<file path="src/rtl/instr_prefetch_queue_if.sv">
// rtl/instr_prefetch_queue_if.sv - fetch/decode handshake bundle for the instruction prefetch queue
interface instr_prefetch_queue_if;
  logic        imem_req;
  logic [31:0] imem_addr;
  logic [31:0] imem_data;
  logic        imem_valid;
  logic [31:0] instr;
  logic [31:0] instr_pc;
  logic [5:0]  OP;
  logic        instr_valid;
  logic        instr_ready;
  logic        redirect;
  logic [31:0] redirect_pc;

  // Queue side: issues fetches, presents the head instruction to decode
  modport master (
    output imem_req, imem_addr, instr, instr_pc, OP, instr_valid,
    input  imem_data, imem_valid, instr_ready, redirect, redirect_pc
  );

  // Environment side: instruction memory plus decode/branch unit
  modport slave (
    input  imem_req, imem_addr, instr, instr_pc, OP, instr_valid,
    output imem_data, imem_valid, instr_ready, redirect, redirect_pc
  );
endinterface

</file>
<file path="src/rtl/instr_prefetch_queue.sv">
// rtl/instr_prefetch_queue.sv - instruction prefetch queue with a single outstanding fetch
module instr_prefetch_queue #(
  parameter int          DEPTH    = 4,
  parameter logic [31:0] RESET_PC = 32'h0040_0000
) (
  input logic                    clk,
  input logic                    reset,
  instr_prefetch_queue_if.master bus
);
  localparam int               PTR_W   = (DEPTH > 1) ? $clog2(DEPTH) : 1;
  localparam int               CNT_W   = PTR_W + 1;
  localparam logic [CNT_W-1:0] DEPTH_C = CNT_W'(DEPTH);
  localparam logic [31:0]      PC_INIT = {RESET_PC[31:2], 2'b00};

  logic [31:0]      fetch_pc_q, fetch_pc_d;
  logic [31:0]      req_addr_q, req_addr_d;
  logic             pending_q, pending_d;
  logic [CNT_W-1:0] count_q, count_d;
  logic [PTR_W-1:0] head_q, head_d;
  logic [PTR_W-1:0] tail_q, tail_d;
  logic [31:0]      pc_mem_q   [DEPTH];
  logic [31:0]      word_mem_q [DEPTH];

  logic             issue;
  logic             push;
  logic             pop;
  logic             head_valid;
  logic [CNT_W-1:0] credit;
  logic             unused_pc_bits;

  // Byte offset of a redirect target is meaningless for word fetches
  assign unused_pc_bits = ^bus.redirect_pc[1:0];

  // Slots already spoken for: stored entries plus the one in flight
  assign credit     = count_q + CNT_W'(pending_q);
  assign head_valid = (count_q != '0);
  assign issue      = reset && !bus.redirect && (credit < DEPTH_C);
  assign push       = pending_q && bus.imem_valid && !bus.redirect;
  assign pop        = head_valid && bus.instr_ready && !bus.redirect;

  assign bus.imem_req    = issue;
  assign bus.imem_addr   = fetch_pc_q;
  assign bus.instr_valid = head_valid;
  assign bus.instr       = head_valid ? word_mem_q[head_q] : '0;
  assign bus.instr_pc    = head_valid ? pc_mem_q[head_q] : '0;
  assign bus.OP          = head_valid ? word_mem_q[head_q][31:26] : '0;

  // Next-state: redirect flushes everything; otherwise issue, push and pop
  always_comb begin
    fetch_pc_d = fetch_pc_q;
    req_addr_d = req_addr_q;
    pending_d  = pending_q;
    count_d    = count_q;
    head_d     = head_q;
    tail_d     = tail_q;
    if (bus.redirect) begin
      fetch_pc_d = {bus.redirect_pc[31:2], 2'b00};
      pending_d  = 1'b0;
      count_d    = '0;
      head_d     = '0;
      tail_d     = '0;
    end else begin
      if (issue) begin
        fetch_pc_d = fetch_pc_q + 32'd4;
        req_addr_d = fetch_pc_q;
        pending_d  = 1'b1;
      end else if (push) begin
        pending_d = 1'b0;
      end
      if (push) begin
        tail_d = tail_q + PTR_W'(1);
      end
      if (pop) begin
        head_d = head_q + PTR_W'(1);
      end
      case ({push, pop})
        2'b10:   count_d = count_q + CNT_W'(1);
        2'b01:   count_d = count_q - CNT_W'(1);
        default: count_d = count_q;
      endcase
    end
  end

  // Control state, cleared asynchronously so a mid-run reset drops everything at once
  always_ff @(posedge clk or negedge reset) begin
    if (!reset) begin
      fetch_pc_q <= PC_INIT;
      req_addr_q <= '0;
      pending_q  <= 1'b0;
      count_q    <= '0;
      head_q     <= '0;
      tail_q     <= '0;
    end else begin
      fetch_pc_q <= fetch_pc_d;
      req_addr_q <= req_addr_d;
      pending_q  <= pending_d;
      count_q    <= count_d;
      head_q     <= head_d;
      tail_q     <= tail_d;
    end
  end

  // Entry storage; contents are only visible through a valid head so no reset is needed
  always_ff @(posedge clk) begin
    if (push) begin
      pc_mem_q[tail_q]   <= req_addr_q;
      word_mem_q[tail_q] <= bus.imem_data;
    end
  end
endmodule

</file>
<file path="src/flat_wrapper.sv">
// flat-port wrapper written by rule: the top's interface ports become plain ports
module instr_prefetch_queue_flat 
#(
  parameter int          DEPTH    = 4,
  parameter logic [31:0] RESET_PC = 32'h0040_0000
)
  (clk, reset, bus_imem_req, bus_imem_addr, bus_instr, bus_instr_pc, bus_OP, bus_instr_valid, bus_imem_data, bus_imem_valid, bus_instr_ready, bus_redirect, bus_redirect_pc);
  instr_prefetch_queue_if bus_i ();
  input logic clk;
  input logic reset;
  output wire logic [$bits(bus_i.imem_req)-1:0] bus_imem_req;
  output wire logic [$bits(bus_i.imem_addr)-1:0] bus_imem_addr;
  output wire logic [$bits(bus_i.instr)-1:0] bus_instr;
  output wire logic [$bits(bus_i.instr_pc)-1:0] bus_instr_pc;
  output wire logic [$bits(bus_i.OP)-1:0] bus_OP;
  output wire logic [$bits(bus_i.instr_valid)-1:0] bus_instr_valid;
  input wire logic [$bits(bus_i.imem_data)-1:0] bus_imem_data;
  input wire logic [$bits(bus_i.imem_valid)-1:0] bus_imem_valid;
  input wire logic [$bits(bus_i.instr_ready)-1:0] bus_instr_ready;
  input wire logic [$bits(bus_i.redirect)-1:0] bus_redirect;
  input wire logic [$bits(bus_i.redirect_pc)-1:0] bus_redirect_pc;
  assign bus_imem_req = bus_i.imem_req;
  assign bus_imem_addr = bus_i.imem_addr;
  assign bus_instr = bus_i.instr;
  assign bus_instr_pc = bus_i.instr_pc;
  assign bus_OP = bus_i.OP;
  assign bus_instr_valid = bus_i.instr_valid;
  assign bus_i.imem_data = bus_imem_data;
  assign bus_i.imem_valid = bus_imem_valid;
  assign bus_i.instr_ready = bus_instr_ready;
  assign bus_i.redirect = bus_redirect;
  assign bus_i.redirect_pc = bus_redirect_pc;
  instr_prefetch_queue #(.DEPTH(DEPTH), .RESET_PC(RESET_PC)) u_core (.clk(clk), .reset(reset), .bus(bus_i));
endmodule
</file>
<file path="config.mk">
export PLATFORM = asap7
export DESIGN_NAME = instr_prefetch_queue_flat
export DESIGN_NICKNAME = d
export VERILOG_FILES = /design/src/rtl/instr_prefetch_queue_if.sv /design/src/rtl/instr_prefetch_queue.sv /design/src/flat_wrapper.sv
export SDC_FILE = /design/constraint.sdc
export NUM_CORES = 1
export LEC_CHECK = 0
export ABC_CLOCK_PERIOD_IN_PS = 321
export BUFFER_PORTS_ARGS = -buffer_cell BUFx2_ASAP7_75t_R
export CORE_ASPECT_RATIO = 0.75
export CORE_UTILIZATION = 35
export CORNER = BC
export DETAILED_ROUTE_END_ITERATION = 7
export PLACE_DENSITY = 0.62
export SETUP_SLACK_MARGIN = 2.0
export SKIP_CTS_REPAIR_TIMING = 1
export SLEW_MARGIN = 20
export SYNTH_ARGS = -nofsm -noshare
export SYNTH_HDL_FRONTEND = slang
export SYNTH_SLANG_ARGS = --single-unit
</file>
<file path="constraint.sdc">
# times in ps, capacitances in fF
create_clock -name clk -period 321 [get_ports clk]
set_clock_uncertainty 5 [all_clocks]
set_input_delay 16.05 -clock clk [delete_from_list [all_inputs] [get_ports clk]]
set_output_delay 16.05 -clock clk [all_outputs]
set_load 2 [all_outputs]
</file>
==> Word level (Yosys, flattened, before mapping) <==
Memory sizes are Yosys's and may differ from the RTL's.
Cells that the tools add are included.
{ "classes": {"add_sub_neg": 6, "magnitude_cmp": 1, "n_eq_ne": 2, "muxes": 16, "n_bitwise": 1, "n_reduce_logical": 14} }
{ "op_table": {"columns": ["op", "n"], "rows": [
  ["32-bit two-way mux", 4],
  ["32-bit by 3-bit adder with 32-bit output, second input constant", 1],
  ["3-bit nonzero test", 3],
  ["2-bit two-way mux", 4],
  ["1-bit logical AND", 6],
  ["6-bit two-way mux", 1],
  ["3-bit case mux with 2 select lines", 1],
  ["2-bit nonzero test", 3],
  ["1-bit two-way mux", 5],
  ["2-bit by 1-bit adder with 2-bit output, second input constant", 2],
  ["3-bit by 1-bit adder with 3-bit output", 1],
  ["3-bit by 1-bit adder with 3-bit output, second input constant", 1],
  ["3-bit < comparator, second input constant", 1],
  ["3-bit two-way mux", 1],
  ["3-bit by 1-bit subtractor with 3-bit output, second input constant", 1],
  ["2-bit by 1-bit equality test with 1-bit output, second input constant", 1],
  ["2-bit equality test, second input constant", 1],
  ["2-bit AND reduction", 1],
  ["1-bit zero test", 1],
  ["1-bit inverter", 1]
]} }
{ "word_totals": {"regBits": 72, "ram_bits": 256, "out_inout_bits": 104, "word_cells": 48, "n_memories": 2} }
{ "mem_list": {"columns": ["name", "words", "width", "read_ports", "rd_clocked_by_memory_dff", "write_ports", "line_no", "text"], "rows": [
  ["u_core.pc_mem_q", 4, 32, 1, 0, 1, "instr_prefetch_queue.sv:21", "logic [31:0] pc_mem_q [DEPTH];"],
  ["u_core.word_mem_q", 4, 32, 1, 0, 1, "instr_prefetch_queue.sv:22", "logic [31:0] word_mem_q [DEPTH];"]
]} }

==> Logic depth before layout (Yosys ltp) <==
Gate-level depths: netlist of run 1.
{ "depth": {"depth_word": 6, "mapped_depth": 8, "ltp_nobuf": 7} }

==> Least setup slack after synthesis of run 1 <==
No wires, ideal clock.
{ "synth_timing": {"kind": "register -> register", "startpoint": "register u_core.count_q[1]", "endpoint": "register u_core.count_q[2]", "arrival_ps": 219.4, "required_time_ps": 301.3, "path_slack_ps": 81.9, "stages_incl_launch_ff": 8, "path_buffers": 0, "synth_period_minus_slack_ps": 239.1, "cell_sequence": "DFFASRHQNx1 NAND3x1 NAND2x1 OR3x1 FAx1 OR3x1 AND3x1 OA21x2"} }
{ "synth_between": {"elab_chain_cells": 6, "elab_cells_between_ends": 10, "classes_between": "2 x add/sub; 2 x eq/ne; 2 x mux; 4 x reduce/logical"} }
{ "synth_lines": {"columns": ["item", "line_no", "text"], "rows": [
  ["from (decl)", "instr_prefetch_queue.sv:18", "logic [CNT_W-1:0] count_q, count_d;"],
  ["from (signal assigned)", "instr_prefetch_queue.sv:97", "count_q <= count_d;"],
  ["3-bit nonzero test", "instr_prefetch_queue.sv:36", "assign head_valid = (count_q != '0);"],
  ["1-bit logical AND (2 in a row)", "instr_prefetch_queue.sv:39", "assign pop = head_valid && bus.instr_ready && !bus.redirect;"],
  ["2-bit by 1-bit equality test with 1-bit output / 2-bit equality test (equally long branches)", "instr_prefetch_queue.sv:76", "case ({push, pop})"],
  ["3-bit case mux with 2 select lines", "instr_prefetch_queue.sv:76", null],
  ["3-bit two-way mux", "instr_prefetch_queue.sv:56", "if (bus.redirect) begin"]
]} }
Parallel ways exist; a longest one is shown, timed or not.
A chain may end at the register's enable or synchronous reset.

==> Final worst setup path of run 1 <==
{ "layout_timing": {"startpoint": "register u_core.head_q[0]", "endpoint": "output port bus_instr[1]"} }
{ "layout_between": {"elab_chain_cells": 2} }
{ "layout_lines": {"columns": ["item", "line_no", "text"], "rows": [
  ["from (decl)", "instr_prefetch_queue.sv:19", "logic [PTR_W-1:0] head_q, head_d;"],
  ["from (signal assigned)", "instr_prefetch_queue.sv:91", "head_q <= '0;"],
  ["from (signal assigned)", "instr_prefetch_queue.sv:98", "head_q <= head_d;"],
  ["memory read 4 x 32 bit", null, null],
  ["32-bit two-way mux", "instr_prefetch_queue.sv:44", "assign bus.instr = head_valid ? word_mem_q[head_q] : '0;"],
  ["to (decl)", "flat_wrapper.sv:13", "output wire logic [$bits(bus_i.instr)-1:0] bus_instr;"]
]} }
No other way between the ends.

==> results of run 1 <==
registers in the layout, indices dropped and copies added, names as in the netlist:
name and count:
u_core.tail_q 2, u_core.pending_q 1, u_core.bus.imem_addr 30, u_core.head_q 2, u_core.pc_mem_q 120, u_core.req_addr_q 30
u_core.count_q 3, u_core.word_mem_q 128
worst register-to-register path: stages (launching register included):
cell and delay, ps:
DFFASRHQNx1 53, OR5x1 55, OR3x1 54, OR3x1 40, AO32x1 26, BUFx2 14
AO21x1 15, BUFx2 13
cells by family (layout without fill, tap and decap cells):
logic type / after synthesis / in the layout / share of synthesized area (%)
adder cells (fa/ha/maj): 1 / 1 / 0.09374
AO/OA/AOI/OAI: 533 / 533 / 25.64
XOR/XNOR: 11 / 11 / 0.8169
flip-flops: 316 / 316 / 45.05
buffers and inverters: 304 / 700 / 7.975
other: 2 / 72 / 0.04017
AND/OR/NAND/NOR: 497 / 497 / 20.38
layer usage:
metal  part of all wire (%)  vias up  GRT usage [%]
M1                        -     6328              -
M2                       43     8775          19.81
M3                       46      804          14.95
M4                      7.6      159          1.660
M5                      3.3        0          1.653
M6                        0        0              0
M7                        0        -              0
cell usage in the layout, fill, tap and decap left out, types with 2 or more instances in the layout:
cell,instances
OAI22x1,2
OR2x2,8
AOI21x1,60
INVx2,2
BUFx8,3
AND5x1,2
AO221x1,7
BUFx3,28
AND3x1,8
TIELOx1,4
BUFx2,459
BUFx5,3
BUFx4f,2
INVx3,3
OA211x2,126
OA21x2,156
INVx1,170
NOR2x1,77
DFFASRHQNx1,68
AND4x2,2
OR4x1,10
TIEHIx1,68
OR2x4,4
AO22x1,2
NOR2x2,2
OR3x4,3
AND4x1,3
DFFHQNx1,248
AO21x1,162
BUFx16f,16
OR5x1,4
AO32x1,11
AND2x2,129
XNOR2x2,9
AO222x2,4
BUFx6f,12
OR3x1,22
NAND2x1,217
area by class of cell:
type,instances,area share (%)
Timing Repair Buffer,496,14.31
Inverter,172,2.909
Multi-Input combinational cell,1042,39.21
Clock inverter,4,0.1059
Tie cell,72,1.204
Clock buffer,28,2.564
Tap cell,198,2.207
Sequential cell,316,37.50
stage by stage:
step / hold slack (ps) / setup TNS, ps / worst slack, ps / total power [mW] / utilization, %
floorplan: -14.74 / 0 / 81.92 / 4.286 / -
finish: 0.05397 / 0 / 4.683 / 6.001 / 42.69
detailed placement: 30.42 / 0 / 43.40 / 4.793 / 38.00
global placement: 30.08 / 0 / 45.77 / 4.777 / 38.00
CTS: -46.39 / -10.40 / -10.40 / 5.884 / 39.14
global route: 0.6127 / 0 / 3.621 / 6.208 / 42.69
worst max-delay path by stage:
stage	start	endpoint	slack, ps	cells past startpoint
final	u_core.head_q[0]	bus_instr[1]	5	4
after detailed placement	u_core.count_q[0]	u_core.bus.imem_addr[16]	43	6
after CTS	u_core.count_q[0]	bus_imem_req	-10	5
after global routing	u_core.count_q[0]	bus_instr[6]	4	5
after floorplan	u_core.count_q[1]	u_core.count_q[2]	82	7
after global placement	u_core.count_q[0]	u_core.bus.imem_addr[16]	46	6
power by group through the flow:
stage | clock network (mW) | registers, mW | logic [mW]
3_3_place_gp | 0 | 2.50 | 2.27
3_5_place_dp | 0 | 2.51 | 2.29
6_report | 1.11 | 2.45 | 2.44
5_1_grt | 1.17 | 2.48 | 2.56
4_1_cts | 1.13 | 2.46 | 2.30
2_1_floorplan | 0 | 2.46 | 1.83
==> metrics.md, run 1 <==
| Metric | Value |
|---|---|
| Maxcap violations | `0` |
| Outcome | `finished clean` |
| RSZ-0062 raised after global routing | `false` |
| DR WL M3 | `2.327 mm` |
| Sequential area share after synthesis | `45.05%` |
| Overflow after GRT | `0` |
| DR vias | `16066` |
| Clock latency on the worst-skew pair | `68 ps` |
| Final period util | `98.54%` |
| Max stage delay on crit path | `56 ps` |
| Placed Area | `232.9 µm²` |
| Area Overhead vs Synth | `20.14%` |
| Final hold vios | `0` |
| Buffers on Ports | `166` |
| Via/cell ratio | `6.901` |
| Slew @ Worst Pin | `192.1 ps` |
| Clk buf depth | `3` |
| R2R Setup Slk | `38 ps` |
| Initial cell density of the core | `35.54%` |
| CP arrival | `295 ps` |
| Netlist cell types | `43` |
| Multi-input logic area | `102.6 µm²` |
| Cell count after synthesis | `1664` |
| Number of diodes | `0` |
| CP required | `300 ps` |
| Pin count of the biggest net entering global routing | `69` |
| Synth area leader | `DFFHQNx1` |
| Initial DRC count | `428` |
| Post-Syn Area | `217.8 µm²` |
| Final wirelength | `5.007 mm` |
| Die area | `726.9 µm²` |
| Max-slew violations | `0` |
| First-pass GRT wire length | `7.383 mm` |
| Asr flop ratio synth | `21.52%` |
| Ys Warns | `1` |
| Root buffer cell | `BUFx8` |
| Sequential power share | `40.9%` |
| I/O pin count | `173` |
| Post-route ant nets | `0` |
| Core Region | `612.8 µm²` |
| P_leak | `162.3 nW` |
| Post-route cell area | `261.6 µm²` |
| CP max-delay cell | `DFFASRHQNx1` |
| Rel. slew slack | `39.97%` |
| CTS clock-pin slew for the worst setup and hold paths | `14 ps` |
| Cell internal pwr | `4.027 mW` |
| WP buf/inv | `2` |
| Htree depth | `1` |
| Fmax | `3161 MHz` |
| Routability Congestion | `0.5500` |
| Synth top area share | `33.21%` |
| Vias in the first global route | `13749` |
| Post-DP HPWL | `3.139 mm` |
| Peak supply drop | `0.01000 V` |
| CTS sink count | `316` |
| Crit-path max FO | `62` |
| Final Setup Violations | `0` |
| Syn avg cell area | `0.1309 µm²` |
| Commonest cells in the netlist | `DFFHQNx1 (248), NAND2x1 (217), INVx1 (170)` |
| Post-Layout Cell Count | `2328` |
| WL/cell | `2.151 µm` |
| Cell Chain, Critical Path | `BUFx6f, OA211x2, OA21x2, BUFx2` |
| Switch Pwr | `1.974 mW` |
| Combinational Power Share | `40.6%` |
| Clk pwr share | `18.5%` |
| Drc violations | `0` |
| Final #Nets | `2188` |
| Site Rows | `79` |
| Pre-Repair DR Iteration Count | `4` |
| Worst r2r dst | `u_core.bus.imem_addr[17]` |
| M4 wire length | `383 µm` |
| Crit Path Category | `register to output pin` |
| Hold/Removal Path Class | `input pin to async pin` |
| Die X | `30.80 µm` |
| Clock period minus worst slack | `316.3 ps` |
| Layout cell share with drive strength beyond 1 | `46.01%` |
| Reg area | `98.09 µm²` |
| Most used DFF post-synth | `DFFHQNx1` |
| Synth Register Bits | `316` |
| Crit-path leading delay family | `compound AO/OA/AOI/OAI gates` |
| Inst Count DP | `2000` |
| CTS Buf Count | `18` |
| Nature of the critical path endpoint | `output pin` |
| Synth top area cells | `DFFHQNx1 (33%), DFFASRHQNx1 (12%), NAND2x1 (8.7%)` |
| Cell with the most instances after synthesis | `DFFHQNx1` |
| R2R depth | `7` |
| M2 WL | `2.128 mm` |
| PwrDens | `22940 mW/mm²` |
| CTS tree | `built` |
| Worst setup SP type | `register` |
| Sw frac | `32.89%` |
| GRT Total Usage | `7.783%` |
| Vert. Die Dim | `23.60 µm` |
| # fillers | `2978` |
| Worst flop-to-flop path startpoint | `u_core.bus.imem_addr[5]` |
Note: power is estimated with default switching activity, not from simulation.
==> run 2: changes to the inputs <==
==> constraint.sdc (replaced) <==
# times in ps, capacitances in fF
create_clock -name clk -period 321 [get_ports clk]
set_clock_uncertainty 5 [all_clocks]
set_input_delay 0 -clock clk [delete_from_list [all_inputs] [get_ports clk]]
set_output_delay 0 -clock clk [all_outputs]
set_load 2 [all_outputs]
==> metrics.md, run 2 (same netlist as run 1, synthesis figures left out) <==
| Metric | Value |
|---|---|
| Outcome | `finished clean` |
| Placed Area | `232.8 µm² (about the same)` |
| GRT Total Usage | `7.644% (-0.14 points)` |
| Vias in the first global route | `13714 (-0.25%)` |
| Clock period minus worst slack | `299.6 ps (-16.74 ps)` |
| First-pass GRT wire length | `7.254 mm (-1.7%)` |
| P_leak | `163.7 nW (+0.87%)` |
| Sw frac | `33.23% (+0.33 points)` |
| Combinational Power Share | `41.2% (+0.6 points)` |
| Hold/Removal Path Class | `input pin to register` |
| Pin count of the biggest net entering global routing | `64 (-7.2%)` |
| Max FFs per register | `128 (unchanged)` |
| Die area | `726.9 µm² (unchanged)` |
| Crit-path leading delay family | `flip-flops` |
| I/O pin count | `173 (unchanged)` |
| Buffers on Ports | `166 (unchanged)` |
| Worst setup SP type | `register` |
| # fillers | `2970 (-0.27%)` |
| Final period util | `93.33% (-5.2 points)` |
| Most frequent cells in the layout | `BUFx2 (538), DFFHQNx1 (248), NAND2x1 (217), INVx1 (170), AO21x1 (162)` |
| Sequential power share | `41.5% (+0.6 points)` |
| Final Setup Violations | `0 (unchanged)` |
| Clk buf depth | `3 (unchanged)` |
| Die X | `30.80 µm (unchanged)` |
| CTS tree | `built` |
| Area Overhead vs Synth | `22.00%` |
| Drc violations | `0 (unchanged)` |
| Crit-path max FO | `36 (-42%)` |
| Worst Hold End | `u_core.head_q[0]` |
| Cell internal pwr | `3.965 mW (-1.5%)` |
| Worst r2r dst | `u_core.bus.imem_addr[27]` |
| Clock latency on the worst-skew pair | `69 ps (about the same)` |
| Via/cell ratio | `6.955 (+0.78%)` |
| Biggest register | `u_core.word_mem_q` |
| Hold path cells | `6` |
| CP max-delay cell | `DFFASRHQNx1` |
| Htree depth | `1 (unchanged)` |
| Overflow after GRT | `0 (unchanged)` |
| Multi-input logic area | `102.5 µm² (about the same)` |
| R2R depth | `7 (unchanged)` |
| Number of diodes | `0 (unchanged)` |
| Core Region | `612.8 µm² (unchanged)` |
| CTS clock-pin slew for the worst setup and hold paths | `13 ps (about the same)` |
| Max-slew violations | `0 (unchanged)` |
| Slew @ Worst Pin | `163.2 ps (-28.92 ps)` |
| Site Rows | `79 (unchanged)` |
| Final wirelength | `5.102 mm (+1.9%)` |
| Rel. slew slack | `49.01% (+9.0 points)` |
| Fin Setup TNS | `0 ps (unchanged)` |
| Post-DP HPWL | `3.152 mm (+0.40%)` |
| WP buf/inv | `2 (unchanged)` |
| Cell Chain, Critical Path | `BUFx3, NAND2x1, OA211x2, OA21x2, BUFx2` |
| Initial DRC count | `337 (-21%)` |
| Post-route ant nets | `0 (unchanged)` |
| Vert. Die Dim | `23.60 µm (unchanged)` |
| CP arrival | `295 ps (about the same)` |
| Initial cell density of the core | `35.54% (unchanged)` |
| CTS sink count | `316 (unchanged)` |
| Final hold vios | `0 (unchanged)` |
| Reg area | `98.09 µm² (unchanged)` |
| Final #Nets | `2257 (+3.2%)` |
| CP required | `316 ps (+16 ps)` |
| Top Registers | `u_core.word_mem_q: 128 flops, u_core.pc_mem_q: 120 flops` |
| Hold path start | `bus_instr_ready` |
| Crit Path Category | `register to output pin` |
| Max stage delay on crit path | `86 ps (+31 ps)` |
| Clk pwr share | `17.3% (-1.2 points)` |
| R2R Setup Slk | `34 ps (-4 ps)` |
| Maxcap violations | `0 (unchanged)` |
| Fmax | `3338 MHz (+5.6%)` |
| RSZ-0062 raised after global routing | `false` |
| Nature of the critical path endpoint | `output pin` |
| Routability Congestion | `0.5389 (-2.0%)` |
| Worst flop-to-flop path startpoint | `u_core.bus.imem_addr[5]` |
| WL/cell | `2.130 µm (-0.95%)` |
| Switch Pwr | `1.973 mW (about the same)` |
| Commonest non-fill, non-tap cell in the layout | `BUFx2` |
| Root buffer cell | `BUFx8` |
| DR vias | `16658 (+3.7%)` |
| Post-route cell area | `265.7 µm² (+1.5%)` |
| PwrDens | `22350 mW/mm² (-2.6%)` |
| PnR Total Power | `5.938 mW (-1.1%)` |
| Layout cell share with drive strength beyond 1 | `47.66% (+1.6 points)` |
| Pre-Repair DR Iteration Count | `4 (unchanged)` |
| Peak supply drop | `0.008032 V (-20%)` |
| CTS Buf Count | `17 (-1)` |
==> run 2: tightest hold or removal path, delay by kind of cell <==
kind	cells	cell delay (ps)
and+or+nand+nor	3	46
buffers and inverters	3	37
==> run 2: worst max path at each step <==
| stage | cells after the start | slack, ps | to | start |
|---|---|---|---|---|
| 4_1_cts | 5 | 17 | bus_instr_pc[6] | u_core.head_q[0] |
| 6_report | 5 | 21 | bus_instr_pc[2] | u_core.head_q[0] |
| 3_5_place_dp | 5 | 66 | u_core.bus.imem_addr[29] | u_core.bus.imem_addr[5] |
| 2_1_floorplan | 7 | 82 | u_core.count_q[2] | u_core.count_q[1] |
| 5_1_grt | 5 | 11 | bus_instr_pc[8] | u_core.head_q[0] |
| 3_3_place_gp | 5 | 68 | u_core.bus.imem_addr[29] | u_core.bus.imem_addr[5] |
==> run 2: through the flow <==
stage	hold slack [ps]	setup WS, ps	instances	utilization (%)
2_1_floorplan	-30.79	81.92	1734	-
3_3_place_gp	14.03	67.65	2000	37.99
3_5_place_dp	14.21	65.64	2000	37.99
4_1_cts	-60.32	17.36	2029	39.00
5_1_grt	-0.1701	10.72	2395	43.35
6_report	2.503	21.42	2395	43.35
==> run 2: routing by layer <==
metal | GRT usage, % | routed length (µm) | up-vias
M6 | 0 | 0 | 0
M3 | 14.89 | 2421 | 931
M5 | 1.476 | 168 | 0
M2 | 19.13 | 2085 | 9101
M7 | 0 | 0 | -
M1 | - | - | 6464
M4 | 1.838 | 426 | 162
==> run 2: power by group through the flow <==
stage	Combinational (mW)	Clock (mW)	Sequential, mW
6_report	2.45	1.03	2.46
3_5_place_dp	2.28	0	2.52
5_1_grt	2.56	1.09	2.49
3_3_place_gp	2.27	0	2.51
4_1_cts	2.29	1.04	2.47
2_1_floorplan	1.83	0	2.46
==> run 2: final cells by class <==
type,instances,area share [%]
multi-input cells,1042,38.58
tie cells,72,1.185
flip-flops and latches,316,36.92
well taps,198,2.173
repair buffers,566,15.96
clock inverters,3,0.09879
clock buffers,26,2.228
inverters,172,2.854
==> run 3: changes to the inputs <==
--- a/config.mk
+++ b/config.mk
@@ -5,8 +5,9 @@
 export SDC_FILE = /design/constraint.sdc
 export NUM_CORES = 1
 export LEC_CHECK = 0
-export ABC_CLOCK_PERIOD_IN_PS = 321
+export ABC_CLOCK_PERIOD_IN_PS = 305
 export BUFFER_PORTS_ARGS = -buffer_cell BUFx2_ASAP7_75t_R
+export CAP_MARGIN = 25
 export CORE_ASPECT_RATIO = 0.75
 export CORE_UTILIZATION = 35
 export CORNER = BC
==> constraint.sdc (replaced) <==
# times in ps, capacitances in fF
create_clock -name clk -period 305 [get_ports clk]
set_clock_uncertainty 5 [all_clocks]
set_input_delay 0 -clock clk [delete_from_list [all_inputs] [get_ports clk]]
set_output_delay 0 -clock clk [all_outputs]
set_load 2 [all_outputs]
==> metrics.md, run 3 (same netlist as run 1, synthesis figures left out) <==
| Metric | Value |
|---|---|
| Layout cell share with drive strength beyond 1 | `47.70% (about the same)` |
| Hold/Removal Path Class | `input pin to register` |
| Crit-path max FO | `63 (+75%)` |
| Most frequent cells in the layout | `BUFx2 (535), DFFHQNx1 (248), NAND2x1 (217), INVx1 (170), AO21x1 (162)` |
| P_leak | `165.2 nW (+0.89%)` |
| Final period util | `94.49%` |
| Slew @ Worst Pin | `163.6 ps (+0.4224 ps)` |
| Top Registers | `u_core.word_mem_q: 128 flops, u_core.pc_mem_q: 120 flops` |
| Buffers on Ports | `166 (unchanged)` |
| Post-route ant nets | `0 (unchanged)` |
| Root buffer cell | `BUFx8` |
| Max-slew violations | `0 (unchanged)` |
| Vias in the first global route | `13705 (-0.066%)` |
| Sequential power share | `40.5% (-1.0 points)` |
| Combinational Power Share | `40.4% (-0.8 points)` |
| PnR Total Power | `6.375 mW (+7.4%)` |
| Pre-Repair DR Iteration Count | `4 (unchanged)` |
| Overflow after GRT | `0 (unchanged)` |
| PwrDens | `23880 mW/mm² (+6.8%)` |
| Pin count of the biggest net entering global routing | `64 (unchanged)` |
| # fillers | `2917 (-1.8%)` |
| Via/cell ratio | `6.968 (+0.19%)` |
| GRT Total Usage | `7.786% (+0.14 points)` |
| Final wirelength | `5.147 mm (+0.88%)` |
| Number of diodes | `0 (unchanged)` |
| CP required | `300 ps (-16 ps)` |
| Final Setup Violations | `0 (unchanged)` |
| Outcome | `finished clean` |
| Nature of the critical path endpoint | `output pin` |
| Htree depth | `1 (unchanged)` |
| CTS clock-pin slew for the worst setup and hold paths | `17 ps (+4 ps)` |
| Core Region | `612.8 µm² (unchanged)` |
| Cell internal pwr | `4.267 mW (+7.6%)` |
| Clock period minus worst slack | `288.2 ps` |
| Die X | `30.80 µm (unchanged)` |
| Rel. slew slack | `48.87% (-0.13 points)` |
| Sw frac | `33.06% (-0.16 points)` |
| Fmax | `3470 MHz` |
| Initial DRC count | `371 (+10%)` |
| Die area | `726.9 µm² (unchanged)` |
| Clk pwr share | `19.0% (+1.7 points)` |
| R2R depth | `7 (unchanged)` |
| Max FFs per register | `128 (unchanged)` |
| End of the critical path | `bus_instr[6]` |
| Worst setup SP type | `register` |
| Worst r2r dst | `u_core.bus.imem_addr[17]` |
| First-pass GRT wire length | `7.358 mm (+1.4%)` |
| WL/cell | `2.147 µm (+0.80%)` |
| Maxcap violations | `0 (unchanged)` |
| Final hold vios | `0 (unchanged)` |
| Biggest register | `u_core.word_mem_q` |
| CTS tree | `built` |
| DR vias | `16703 (+0.27%)` |
| Initial cell density of the core | `35.54% (unchanged)` |
| Crit Path Category | `register to output pin` |
| CTS Buf Count | `18 (+1)` |
| Clock latency on the worst-skew pair | `69 ps (about the same)` |
| Post-DP HPWL | `3.115 mm (-1.2%)` |
| Routability Congestion | `0.5419 (+0.56%)` |
| Smallest hold slack | `1.841 ps (-0.6622 ps)` |
| I/O pin count | `173 (unchanged)` |
| RSZ-0062 raised after global routing | `false` |
| Area Overhead vs Synth | `22.62%` |
| CTS sink count | `316 (unchanged)` |
| Fin Setup TNS | `0 ps (unchanged)` |
| Peak supply drop | `0.007601 V (-5.4%)` |
| Drc violations | `0 (unchanged)` |
| Commonest non-fill, non-tap cell in the layout | `BUFx2` |
| Vert. Die Dim | `23.60 µm (unchanged)` |
| Clk buf depth | `3 (unchanged)` |
| Final #Nets | `2257 (unchanged)` |
| Crit. Startpoint | `u_core.count_q[1]` |
| R2R Setup Slk | `18 ps (-16 ps)` |
| Switch Pwr | `2.108 mW (+6.8%)` |
| CP arrival | `283 ps (-11 ps)` |
| Site Rows | `79 (unchanged)` |
| Worst flop-to-flop path startpoint | `u_core.bus.imem_addr[2]` |
run 3: worst min-delay path by stage:
stage | slack (ps) | from | endpoint | cells past startpoint
3_5_place_dp | 14 | bus_imem_data[13] | u_core.word_mem_q[0][13] | 2
4_1_cts | -63 | bus_imem_data[21] | u_core.word_mem_q[2][21] | 2
6_report | 2 | bus_redirect_pc[12] | u_core.bus.imem_addr[12] | 7
3_3_place_gp | 14 | bus_redirect_pc[16] | u_core.bus.imem_addr[16] | 2
5_1_grt | -0.8 | bus_imem_data[15] | u_core.word_mem_q[0][15] | 7
2_1_floorplan | -31 | reset | u_core.bus.imem_addr[22] | 0
run 3: final cells by class:
cell class / count / area [µm²] / share of cell area, %
Clock buffer: 26 / 6.780 / 2.539
Clock inverter: 6 / 0.7290 / 0.2730
Inverter: 172 / 7.582 / 2.840
Multi-Input combinational cell: 1042 / 102.5 / 38.38
Sequential cell: 316 / 98.09 / 36.74
Tap cell: 198 / 5.774 / 2.162
Tie cell: 72 / 3.149 / 1.179
Timing Repair Buffer: 565 / 42.41 / 15.88
run 3: power groups by stage:
| stage | Sequential [mW] | Clock (mW) | Combinational [mW] |
|---|---|---|---|
| floorplan | 2.59 | 0 | 1.92 |
| global placement | 2.63 | 0 | 2.40 |
| detailed placement | 2.64 | 0 | 2.41 |
| CTS | 2.59 | 1.22 | 2.42 |
| global route | 2.61 | 1.27 | 2.70 |
| finish | 2.58 | 1.21 | 2.58 |
run 3: metrics by stage:
| stage | instance area, µm² | cells | worst slack (ps) | utilization (%) |
|---|---|---|---|---|
| floorplan | 220.8 | 1734 | 65.92 | - |
| CTS | 240.2 | 2030 | 18.66 | 39.21 |
| global route | 267.0 | 2397 | 3.467 | 43.57 |
| finish | 267.0 | 2397 | 16.79 | 43.57 |
| detailed placement | 232.7 | 1998 | 49.94 | 37.98 |
| global placement | 232.7 | 1998 | 51.15 | 37.98 |
run 3: routing by layer:
layer / wire [µm] / up-vias / GRT usage [%] / part of all wire [%]
M5: 173 / 0 / 1.631 / 3.4
M1: - / 6468 / - / -
M6: 0 / 0 / 0 / 0
M7: 0 / - / 0 / 0
M3: 2454 / 859 / 15.23 / 48
M4: 395 / 164 / 1.759 / 7.7
M2: 2124 / 9212 / 19.39 / 41
run 3: critical path, cell delays in order, from the launching register on:
cell         delay, ps
DFFASRHQNx1         62
NAND3x2             22
BUFx3               60
OA21x2              30
BUFx2               16
